### config.mk
export PLATFORM = ihp-sg13g2
export DESIGN_NAME = medfilt_axis_packer
export DESIGN_NICKNAME = d
export VERILOG_FILES = /design/src/rtl/medfilt_axis_packer.sv
export SDC_FILE = /design/constraint.sdc
export NUM_CORES = 1
export LEC_CHECK = 0
export BUFFER_PORTS_ARGS = -buffer_cell sg13g2_buf_2
export CORE_MARGIN = 25
export CORE_UTILIZATION = 45
export CTS_CLUSTER_SIZE = 7
export DETAILED_ROUTE_END_ITERATION = 16
export GPL_ROUTABILITY_DRIVEN = 0
export REMOVE_ABC_BUFFERS = 1
export SYNTH_ARGS = -nofsm -noshare
export SYNTH_HDL_FRONTEND = slang
export SYNTH_SLANG_ARGS = --single-unit
### constraint.sdc
create_clock -name clk -period 2.35 [get_ports clk]
set_input_delay 0.1175 -clock clk [delete_from_list [all_inputs] [get_ports clk]]
set_output_delay 0.1175 -clock clk [all_outputs]
set_load 0.01 [all_outputs]
### src/rtl/medfilt_axis_packer.sv
// Output stage for the 3x3 median filter: absorbs the filter's
// non-backpressured pixel stream in a small FIFO and re-emits it as
// AXI4-Stream video with SOF (tuser) and EOL (tlast) rebuilt from local
// frame counters. Also provides an almost-full throttle hint and a sticky
// overflow flag.
module medfilt_axis_packer #(
   parameter int DATA_WIDTH   = 8,
   parameter int FRAME_WIDTH  = 640,
   parameter int FRAME_HEIGHT = 512,
   parameter int FIFO_DEPTH   = 16,
   parameter int AFULL_MARGIN = 4
) (
   input  logic                              clk,
   input  logic                              rst_n,
   input  logic                              in_valid,
   input  logic [DATA_WIDTH-1:0]             in_data,
   output logic                              in_afull,
   output logic                              m_axis_tvalid,
   input  logic                              m_axis_tready,
   output logic [DATA_WIDTH-1:0]             m_axis_tdata,
   output logic                              m_axis_tuser,
   output logic                              m_axis_tlast,
   output logic [$clog2(FIFO_DEPTH+1)-1:0]   fifo_level,
   output logic                              overflow,
   input  logic                              clear_err,
   output logic                              frame_done
);

   localparam int AW = $clog2(FIFO_DEPTH);
   localparam int LW = $clog2(FIFO_DEPTH + 1);
   localparam int HW = $clog2(FRAME_WIDTH);
   localparam int VW = (FRAME_HEIGHT > 1) ? $clog2(FRAME_HEIGHT) : 1;

   localparam logic [LW-1:0] LVL_FULL  = LW'(FIFO_DEPTH);
   localparam logic [LW-1:0] LVL_AFULL = LW'(FIFO_DEPTH - AFULL_MARGIN);
   localparam logic [HW-1:0] H_LAST    = HW'(FRAME_WIDTH - 1);
   localparam logic [VW-1:0] V_LAST    = VW'(FRAME_HEIGHT - 1);

   // FIFO storage and bookkeeping
   logic [DATA_WIDTH-1:0] mem_q [FIFO_DEPTH];
   logic [AW-1:0]         wr_ptr_q, rd_ptr_q;
   logic [LW-1:0]         level_q, level_d;
   logic                  afull_q, afull_d;

   // Frame position of the next pixel to be loaded into the output register
   logic [HW-1:0]         hcnt_q, hcnt_d;
   logic [VW-1:0]         vcnt_q, vcnt_d;

   // Output register and status
   logic                  tvalid_q, tvalid_d;
   logic [DATA_WIDTH-1:0] tdata_q;
   logic                  tuser_q, tlast_q;
   logic                  eof_q;          // beat in output register ends the frame
   logic                  ovf_q, ovf_d;
   logic                  fdone_q, fdone_d;

   logic full, empty, push, drop, load;

   // Fullness is judged on the current level, so a same-cycle pop never
   // makes room for an incoming pixel.
   always_comb begin
      full  = (level_q == LVL_FULL);
      empty = (level_q == '0);
      push  = in_valid && !full;
      drop  = in_valid && full;
      load  = !empty && (!tvalid_q || m_axis_tready);
   end

   // Next-state for occupancy, almost-full, counters, handshake and flags
   always_comb begin
      level_d = level_q;
      case ({push, load})
         2'b10:   level_d = level_q + LW'(1);
         2'b01:   level_d = level_q - LW'(1);
         default: level_d = level_q;
      endcase
      afull_d = (level_d >= LVL_AFULL);

      hcnt_d = hcnt_q;
      vcnt_d = vcnt_q;
      if (load) begin
         if (hcnt_q == H_LAST) begin
            hcnt_d = '0;
            vcnt_d = (vcnt_q == V_LAST) ? '0 : vcnt_q + VW'(1);
         end else begin
            hcnt_d = hcnt_q + HW'(1);
         end
      end

      if (load)
         tvalid_d = 1'b1;
      else if (m_axis_tready)
         tvalid_d = 1'b0;
      else
         tvalid_d = tvalid_q;

      // A drop in the same cycle as clear_err wins, keeping the error visible
      if (drop)
         ovf_d = 1'b1;
      else if (clear_err)
         ovf_d = 1'b0;
      else
         ovf_d = ovf_q;

      fdone_d = tvalid_q && m_axis_tready && eof_q;
   end

   // FIFO storage write; contents need no reset since pointers gate reads
   always_ff @(posedge clk) begin
      if (push)
         mem_q[wr_ptr_q] <= in_data;
   end

   // Pointers, level and flags
   always_ff @(posedge clk or negedge rst_n) begin
      if (!rst_n) begin
         wr_ptr_q <= '0;
         rd_ptr_q <= '0;
         level_q  <= '0;
         afull_q  <= 1'b0;
         hcnt_q   <= '0;
         vcnt_q   <= '0;
         ovf_q    <= 1'b0;
         fdone_q  <= 1'b0;
      end else begin
         if (push)
            wr_ptr_q <= wr_ptr_q + AW'(1);
         if (load)
            rd_ptr_q <= rd_ptr_q + AW'(1);
         level_q <= level_d;
         afull_q <= afull_d;
         hcnt_q  <= hcnt_d;
         vcnt_q  <= vcnt_d;
         ovf_q   <= ovf_d;
         fdone_q <= fdone_d;
      end
   end

   // Output register: loads the FIFO head with its frame markers; holds under stall
   always_ff @(posedge clk or negedge rst_n) begin
      if (!rst_n) begin
         tvalid_q <= 1'b0;
         tdata_q  <= '0;
         tuser_q  <= 1'b0;
         tlast_q  <= 1'b0;
         eof_q    <= 1'b0;
      end else begin
         tvalid_q <= tvalid_d;
         if (load) begin
            tdata_q <= mem_q[rd_ptr_q];
            tuser_q <= (hcnt_q == '0) && (vcnt_q == '0);
            tlast_q <= (hcnt_q == H_LAST);
            eof_q   <= (hcnt_q == H_LAST) && (vcnt_q == V_LAST);
         end
      end
   end

   assign in_afull      = afull_q;
   assign m_axis_tvalid = tvalid_q;
   assign m_axis_tdata  = tdata_q;
   assign m_axis_tuser  = tuser_q;
   assign m_axis_tlast  = tlast_q;
   assign fifo_level    = level_q;
   assign overflow      = ovf_q;
   assign frame_done    = fdone_q;

endmodule
==> impl_metrics.py, run 1 <==
metrics = {
    "floorplan": {
        "die_y_um": 233,
        "die_area_um2": 54100,
        "tapCellCount": 0,
        "start_util_pct": 46.4,
        "die_w_um": 233,
        "num_rows": 47,
        "coreArea_um2": 32300,
        "num_io_pins": 32,
    },
    "clock_tree": {
        "cts_num_sinks": 175,
        "clk_transition_reported_paths_ns": 0.03,
        "cts_setup_buffers": 0,
        "clk_path_buf_depth": 3,
        "clock_latency_ns": 0.37,
        "cts_tree": "done",
        "cts-buffers-inserted": 49,
        "htree_levels": 5,
        "root_buffer": "buf_8",
    },
    "logic_synthesis": {
        "yosysMostFrequentCell": "dfrbpq_1",
        "synth_top_flop_cell": "dfrbpq_1",
        "synth_warnings": 1,
        "syn-mean-instance-area_um2": 26.3,
        "post_synth_inst_count": 570,
        "synth_top_area_share_pct": 57.2,
        "ys_ff_latch": 175,
        "synth_commonest_cells": "dfrbpq_1, mux2_1, mux4_1, nand2_1",
        "netlist_area_um2": 15000,
        "synthDistinctLibCells": 35,
        "yosysSeqAreaShare_pct": 57.2,
        "synth_top_cell_by_area": "dfrbpq_1",
        "synth_area_leaders": "dfrbpq_1, mux2_1, mux4_1",
    },
    "timing": {
        "setup_tns_ns": 0,
        "fmax_mhz": 610,
        "max_slew.worst_pin.slew_ns": 0.507,
        "drv_fanout": 1,
        "min_period_over_period_pct": 69.8,
        "rsz0062_at_grt": "false",
        "maxSlewViolCount": 0,
        "period_minus_slack_ns": 1.64,
        "skew_ns": 0.00632,
        "slew_headroom_pct": 79.8,
        "hold_violations": 0,
        "setup_viol": 0,
    },
    "routing": {
        "drc": 0,
        "first_pass_iters": 4,
        "vias_per_cell": 5.95,
        "routed_wl_um": 24100,
        "drt-initial-drc-count": 227,
        "antenna_left": 0,
        "vias": 4739,
        "wire_per_inst_um": 30.3,
    },
    "layout": {
        "fin_nets": 796,
        "area_growth_pct": 16.9,
        "drive_gt1_share_pct": 11.3,
        "diodes": 0,
    },
    "power": {
        "powerDensity_nw_per_um2": 691,
        "leakagePower_nw": 1050,
        "power_mw": 12.1,
        "vdd_ir_drop_max_uv": 13600,
    },
    "global_routing": {
        "grtUsageTotal_pct": 5.95,
        "grt_max_degree": 17,
        "grt-ovfl-total": 0,
        "grt_pass1_vias": 5234,
        "antenna_found_initial": 0,
        "grt_pass1_wl_um": 37100,
    },
    "worst_setup_path": {
        "crit_required_ns": 2.59,
        "end_kind": "register",
        "path_class": "register to register",
        "critPathLaunchType": "register",
        "crit_fanout": 8,
        "r2r_cells": 7,
        "arrival_ns": 1.88,
    },
    "placement": {
        "place_hpwl_um": 17800,
        "numPortBuffers": 31,
    },
    "outcome": {
        "failed_checks": "max-fanout violations",
        "status": "finished, violations left",
    },
    "worst_hold_path": {
        "hold_class": "primary input to register",
        "hold_depth": 4,
    },
    "flow_run": {
        "max_cap_viol_count": 0,
    },
}
-- power by group --
part | internal (mW) | switching [mW]
clock | 2.04 | 0.954
sequential | 5.80 | 0.551
combinational | 1.75 | 1.01
-- repair_timing --
item	4_1_cts	5_1_grt
gates resized for setup	0	0
hold buffers	11	0
hold endpoints to repair	33	0
-- placed cells by master (no fill, tap or decap) --
| master | count |
|---|---|
| nand3b_1 | 1 |
| nor2b_2 | 1 |
| mux4_1 | 40 |
| dlygate4sd3_1 | 11 |
| a21o_2 | 1 |
| and4_1 | 2 |
| nor3_1 | 6 |
| buf_1 | 52 |
| xor2_1 | 2 |
| nand4_1 | 9 |
| nor4_1 | 9 |
| nor4_2 | 1 |
| buf_2 | 33 |
| mux2_1 | 137 |
| buf_8 | 33 |
| and2_1 | 1 |
| a21oi_1 | 5 |
| nand3_1 | 14 |
| dfrbpq_1 | 175 |
| a22oi_1 | 1 |
| nor2b_1 | 4 |
| inv_1 | 26 |
| mux2_2 | 1 |
| or4_2 | 1 |
| nor2_1 | 12 |
| nand2_1 | 25 |
| nor3_2 | 3 |
| xnor2_1 | 24 |
| or2_1 | 3 |
| nand2b_1 | 4 |
| a21o_1 | 2 |
| o21ai_1 | 11 |
| and3_1 | 2 |
| buf_16 | 16 |
| tiehi | 128 |
-- final cells by class --
class	count	area, µm²
clock buffer	49	1500
tie	128	929
multi-input combinational	322	5520
clock inverter	15	81.6
inverter	11	59.9
sequential	175	8570
timing repair buffer	96	856
fill	1661	14800
-- through the flow --
step	worst slack (ns)	hold WS, ns	utilization (%)	cell area [µm²]	std cells
after floorplan	0.423	0.199	-	15100	636
after global placement	0.740	0.264	48.8	15800	721
after detailed placement	0.698	0.270	48.8	15800	721
after CTS	0.692	0.0537	54.2	17500	796
after global routing	0.572	0.0765	54.2	17500	796
final	0.710	0.0837	54.2	17500	796
-- state kept, by name, summed over array words and instances (netlist names), 4 cells and up --
signal        flops
fifo_level        5
rd_ptr_q          4
wr_ptr_q          4
hcnt_q           10
mem_q           128
vcnt_q            9
m_axis_tdata      8
-- kinds of logic (layout without fill, tap and decap cells) --
kind of cell / count (synthesis) / count (layout) / synth area share [%]
simple gates: 98 / 98 / 6.15
flops: 175 / 175 / 57.2
mux: 178 / 178 / 26.9
other cells: 1 / 128 / 0.0484
buf+inv: 72 / 171 / 5.90
xor+xnor: 26 / 26 / 2.52
compound gates: 20 / 20 / 1.31
-- worst max-delay path, stage by stage, from the launching register on --
cell	delay, ns
dfrbpq_1	0.18
buf_1	0.15
or4_2	0.30
o21ai_1	0.25
buf_1	0.30
nor3_1	0.15
nand3_1	0.08
xnor2_1	0.09
-- layer usage --
| layer | global-route usage, % | up-vias | routed length [µm] | part of all wire, % |
|---|---|---|---|---|
| Metal5 | 0 | - | 0 | 0 |
| Metal1 | - | 2538 | - | - |
| Metal3 | 10.1 | 65 | 11200 | 47 |
| Metal4 | 0.0480 | 0 | 294 | 1.2 |
| Metal2 | 14.1 | 2136 | 12600 | 52 |
-- worst paths after layout --
check                                    from           to  slack, ns
worst min-delay path                 in_valid  wr_ptr_q[0]       0.08
max in group asynchronous               rst_n    hcnt_q[7]       1.23
worst max-delay path            fifo_level[2]    vcnt_q[5]       0.71
min in group asynchronous               rst_n  wr_ptr_q[1]       0.38
worst min register to register          eof_q   frame_done       0.28
worst max register to register  fifo_level[2]    vcnt_q[5]       0.71
No activity file was read; power rests on OpenSTA's default activity.
==> inputs of run 2 (changes only) <==
- clock period: 2.35 -> 1.6 ns (I/O delays scaled with it)
==> run 2 against run 1 <==
The run still ends with max-fanout violations unresolved; sequential power grew 48%; via count grew 4.0%; setup slack lost 0.62 ns; flip-flop and latch count is the same; die area is the same; first-iteration DRC count grew 6.2%; final cell count grew 1.8%; critical endpoint is now mem_q[1][3].
==> impl_metrics.py, run 2 (synthesis results as in run 1) <==
metrics = {
    "global_routing": {
        "antenna_found_initial": 0,
        "grt_max_degree": 17,
        "grt-ovfl-total": 0,
        "grt_pass1_wl_um": 39400,
        "grtUsageTotal_pct": 6.38,
        "grt_pass1_vias": 5369,
    },
    "worst_setup_path": {
        "max_stage_delay_ns": 0.30,
        "critPathLaunchType": "register",
        "end_kind": "register",
        "crit_fanout": 8,
        "crit_chain": "nor4_2 > a21o_2 > nor2_1 > buf_1 > nand2_1 > buf_2 > mux2_1",
        "crit_buf_inv": 2,
        "crit_required_ns": 1.85,
        "cp.depth": 7,
        "r2r_cells": 7,
        "cp_slowest_cell": "nor4_2",
        "crit_family": "simple AND/OR/NAND/NOR gates",
        "arrival_ns": 1.76,
        "path_class": "register to register",
    },
    "layout": {
        "final_common_cell": "dfrbpq_1",
        "largest_reg_flops": 128,
        "largest-register": "mem_q",
        "fin_nets": 810,
        "most-common-layout-cells": "dfrbpq_1, mux2_1, tiehi, buf_1, buf_8",
        "diodes": 0,
        "final_cells": 810,
        "area_growth_pct": 18.8,
        "drive_gt1_share_pct": 13.7,
        "final_core_util_pct": 55.1,
        "final_area_um2": 17800,
        "top_regs": "mem_q x128, hcnt_q x10, vcnt_q x9",
    },
    "floorplan": {
        "die_area_um2": 54100,
        "num_rows": 47,
        "start_util_pct": 46.4,
        "tapCellCount": 0,
        "coreArea_um2": 32300,
        "die_y_um": 233,
        "die_w_um": 233,
        "num_io_pins": 32,
    },
    "clock_tree": {
        "htree_levels": 5,
        "cts_tree": "done",
        "cts-buffers-inserted": 49,
        "root_buffer": "buf_8",
        "clk_path_buf_depth": 3,
        "clock_latency_ns": 0.37,
        "cts_num_sinks": 175,
        "clk_transition_reported_paths_ns": 0.03,
    },
    "worst_hold_path": {
        "hold_depth": 4,
        "hold_class": "primary input to register",
    },
    "outcome": {
        "status": "finished, violations left",
        "failed_checks": "max-fanout violations",
    },
    "routing": {
        "antenna_left": 0,
        "vias": 4928,
        "routed_wl_um": 25600,
        "wire_per_inst_um": 31.6,
        "vias_per_cell": 6.08,
        "drt-initial-drc-count": 241,
        "drc": 0,
        "first_pass_iters": 4,
    },
    "placement": {
        "place_area_um2": 16100,
        "dp.cells": 736,
        "numPortBuffers": 31,
        "place_hpwl_um": 18300,
    },
    "timing": {
        "period_minus_slack_ns": 1.51,
        "max_slew.worst_pin.slew_ns": 0.375,
        "slew_headroom_pct": 85.1,
        "setup_viol": 0,
        "hold_violations": 0,
        "min_period_over_period_pct": 94.5,
        "skew_ns": 0.00495,
        "fmax_mhz": 661,
        "drv_fanout": 1,
        "maxSlewViolCount": 0,
        "rsz0062_at_grt": "false",
    },
    "power": {
        "vdd_ir_drop_max_uv": 8520,
        "powerDensity_nw_per_um2": 1020,
        "leakagePower_nw": 1040,
    },
    "flow_run": {
        "max_cap_viol_count": 0,
    },
}
run 2: cell count changes in the layout (fill, tap and decap cells not counted):
cell           before  now
buf_4               0    3
buf_2              33   41
nand2_1            25   24
nand2_2             0    1
dlygate4sd3_1      11   10
buf_8              33   42
buf_1              52   47
run 2: path summary, 6_finish.rpt:
kind                          endpoint  slack (ns)          start
setup / recovery           mem_q[1][3]        0.09  fifo_level[3]
min in group asynchronous     overflow        0.25          rst_n
hold / removal             wr_ptr_q[0]        0.07       in_valid
setup reg to reg           mem_q[1][3]        0.09  fifo_level[3]
max in group asynchronous  wr_ptr_q[2]        0.81          rst_n
hold reg to reg                  eof_q        0.29          eof_q
run 2: area by class of cell:
cell class              instances  area, µm²
repair buffers                110       1130
clock inverters                15       81.6
multi-input cells             322       5530
tie cells                     128        929
clock buffers                  49       1500
fillers                      1640      14500
inverters                      11       59.9
flip-flops and latches        175       8570
run 2: through the flow:
step                      hold WS [ns]  worst slack (ns)  setup TNS [ns]  power (mW)
after floorplan                  0.161            -0.327           -3.51        12.4
after global placement           0.232             0.143               0        13.6
after detailed placement         0.231             0.115               0        13.7
after CTS                       0.0400            0.0937               0        18.2
after global routing            0.0463           0.00863               0        18.8
final                           0.0692            0.0872               0        18.1
run 2: power by group:
group          internal, mW  switching [mW]
registers              8.52           0.868
logic                  2.75            1.50
clock network          2.99            1.46
run 2: layer usage:
| layer | vias up | routed length (µm) | GRT usage (%) |
|---|---|---|---|
| Metal3 | 57 | 11800 | 10.7 |
| Metal5 | - | 0 | 0 |
| Metal2 | 2298 | 13400 | 15.2 |
| Metal1 | 2573 | - | - |
| Metal4 | 0 | 324 | 0.0400 |
run 2: tightest hold or removal path: stages:
cell,delay [ns]
buf_2,0.06
inv_1,0.07
a21o_2,0.12
xnor2_1,0.06
run 2: repair_timing:
item	CTS	global route
hold buffers	10	0
setup endpoints to repair	0	2
hold endpoints to repair	25	0
setup buffers	0	0
resized for setup	0	2
==> inputs of run 3 (changes only) <==
--- a/config.mk
+++ b/config.mk
@@ -9,3 +9,3 @@
 export CORE_MARGIN = 25
-export CORE_UTILIZATION = 45
+export CORE_UTILIZATION = 42
 export CTS_CLUSTER_SIZE = 7
==> constraint.sdc (replaced) <==
create_clock -name clk -period 1.5 [get_ports clk]
set_input_delay 0.3 -clock clk [delete_from_list [all_inputs] [get_ports clk]]
set_output_delay 0.3 -clock clk [all_outputs]
set_load 0.01 [all_outputs]
==> run 3 against run 2 <==
The run still ends with max-fanout violations unresolved; global-route usage decreased by 0.45 points; final area decreased by 0.85%; register-to-register slack improved by 0.03 ns.
==> impl_metrics.py, run 3 (synthesis results as in run 1) <==
metrics = {
    "outcome": {
        "status": "finished, violations left",
        "failed_checks": "max-fanout violations",
    },
    "worst_setup_path": {
        "reg2reg_to": "mem_q[7][0]",
        "timing.rr.start": "fifo_level[0]",
        "startpoint": "fifo_level[0]",
        "end_kind": "register",
        "critPathLaunchType": "register",
        "endpoint": "mem_q[7][0]",
        "crit_fanout": 5,
        "r2r_cells": 8,
        "r2r_setup_slack_ns": 0.12,
        "arrival_ns": 1.63,
        "path_class": "register to register",
        "crit_required_ns": 1.75,
    },
    "routing": {
        "wire_per_inst_um": 30.7,
        "routed_wl_um": 24900,
        "vias_per_cell": 5.97,
        "antenna_left": 0,
        "vias": 4841,
        "drc": 0,
        "drt-initial-drc-count": 160,
        "first_pass_iters": 4,
    },
    "layout": {
        "drive_gt1_share_pct": 13.9,
        "top_regs": "mem_q x128, hcnt_q x10, vcnt_q x9",
        "final_core_util_pct": 50.7,
        "largest-register": "mem_q",
        "area_growth_pct": 17.8,
        "most-common-layout-cells": "dfrbpq_1, mux2_1, tiehi, buf_1, buf_2",
        "final_common_cell": "dfrbpq_1",
        "final_cells": 811,
        "diodes": 0,
        "fin_nets": 811,
        "largest_reg_flops": 128,
    },
    "clock_tree": {
        "clk_transition_reported_paths_ns": 0.03,
        "clk_path_buf_depth": 3,
        "htree_levels": 5,
        "cts_num_sinks": 175,
        "clock_latency_ns": 0.37,
        "cts-buffers-inserted": 49,
        "cts_tree": "done",
        "root_buffer": "buf_8",
    },
    "timing": {
        "drv_fanout": 1,
        "fmax_mhz": 725,
        "period_minus_slack_ns": 1.38,
        "setup_viol": 0,
        "hold_violations": 0,
        "skew_ns": 0.00477,
        "layout_setup_ws_ns": 0.120,
        "rsz0062_at_grt": "false",
        "max_slew.worst_pin.slew_ns": 0.306,
        "maxSlewViolCount": 0,
        "min_period_over_period_pct": 92.0,
        "slew_headroom_pct": 87.8,
    },
    "worst_hold_path": {
        "hold_class": "primary input to register",
    },
    "floorplan": {
        "coreArea_um2": 34900,
        "die_area_um2": 57100,
        "start_util_pct": 43.0,
        "die_y_um": 239,
        "num_io_pins": 32,
        "num_rows": 49,
        "tapCellCount": 0,
        "die_w_um": 239,
    },
    "global_routing": {
        "grtUsageTotal_pct": 5.93,
        "grt_pass1_vias": 5319,
        "grt_max_degree": 17,
        "antenna_found_initial": 0,
        "grt-ovfl-total": 0,
        "grt_pass1_wl_um": 39000,
    },
    "placement": {
        "dp.cells": 745,
        "place_hpwl_um": 18500,
        "pre_cts_slack_ns": 0.0286,
        "numPortBuffers": 31,
    },
    "power": {
        "leakagePower_nw": 1200,
        "p_sw_mw": 4.00,
        "vdd_ir_drop_max_uv": 8820,
        "combPwrFrac_pct": 23.3,
        "powerDensity_nw_per_um2": 1080,
        "p_int_mw": 15.1,
        "clkPwrFrac_pct": 24.7,
        "power.share.switching_pct": 20.9,
        "p_seq_share_pct": 52.0,
    },
    "flow_run": {
        "max_cap_viol_count": 0,
    },
}
-- run 3: through the flow --
step	TNS, ns	hold slack (ns)	power (mW)	area (µm²)
after detailed placement	0	0.290	14.5	16100
after CTS	0	0.0588	19.2	17600
after global routing	0	0.0514	19.9	17700
after global placement	0	0.282	14.3	16100
after floorplan	-6.36	0.261	13.2	15100
final	0	0.0798	19.1	17700
-- run 3: timing repair --
action | 4_1_cts | 5_1_grt
hold buffers | 0 | 0
setup endpoints to repair | 0 | 24
gates resized for setup | 0 | 3
setup buffers | 0 | 2
endpoints found under the hold margin | 0 | 0
-- run 3: power by group through the flow --
stage                     registers, mW  clock network [mW]  logic (mW)
after floorplan                    10.0                   0        3.18
after global placement             9.94                   0        4.36
after detailed placement           10.0                   0        4.45
after CTS                          9.96                4.76        4.49
after global routing               10.1                4.98        4.80
final                              9.94                4.72        4.45
-- run 3: how the worst min path moves through the flow --
stage / from / end / slack [ns] / cells past startpoint
global placement: vcnt_q[5] / vcnt_q[5] / 0.28 / 1
finish: clear_err / overflow / 0.08 / 2
detailed placement: overflow / overflow / 0.29 / 2
CTS: clear_err / overflow / 0.06 / 2
global route: clear_err / overflow / 0.05 / 2
floorplan: eof_q / eof_q / 0.26 / 2
-- run 3: metal layers --
metal | wire length [µm] | global-route usage [%]
Metal2 | 13200 | 14.2
Metal5 | 7 | 0
Metal4 | 193 | 0.0375
Metal3 | 11500 | 9.89
-- run 3: layout make-up --
class                      count  area (µm²)
fill                        1861       17200
inverter                      11        59.9
tie                          128         929
clock inverter                15        81.6
clock buffer                  49        1500
multi-input combinational    322        5520
timing repair buffer         111         985
sequential                   175        8570
-- run 3: critical path: stages (launching register included) --
cell      delay [ns]
dfrbpq_1        0.21
nor4_2          0.06
buf_2           0.11
a21oi_1         0.13
nand3_1         0.15
buf_1           0.14
nor2b_1         0.09
buf_1           0.17
mux2_1          0.19
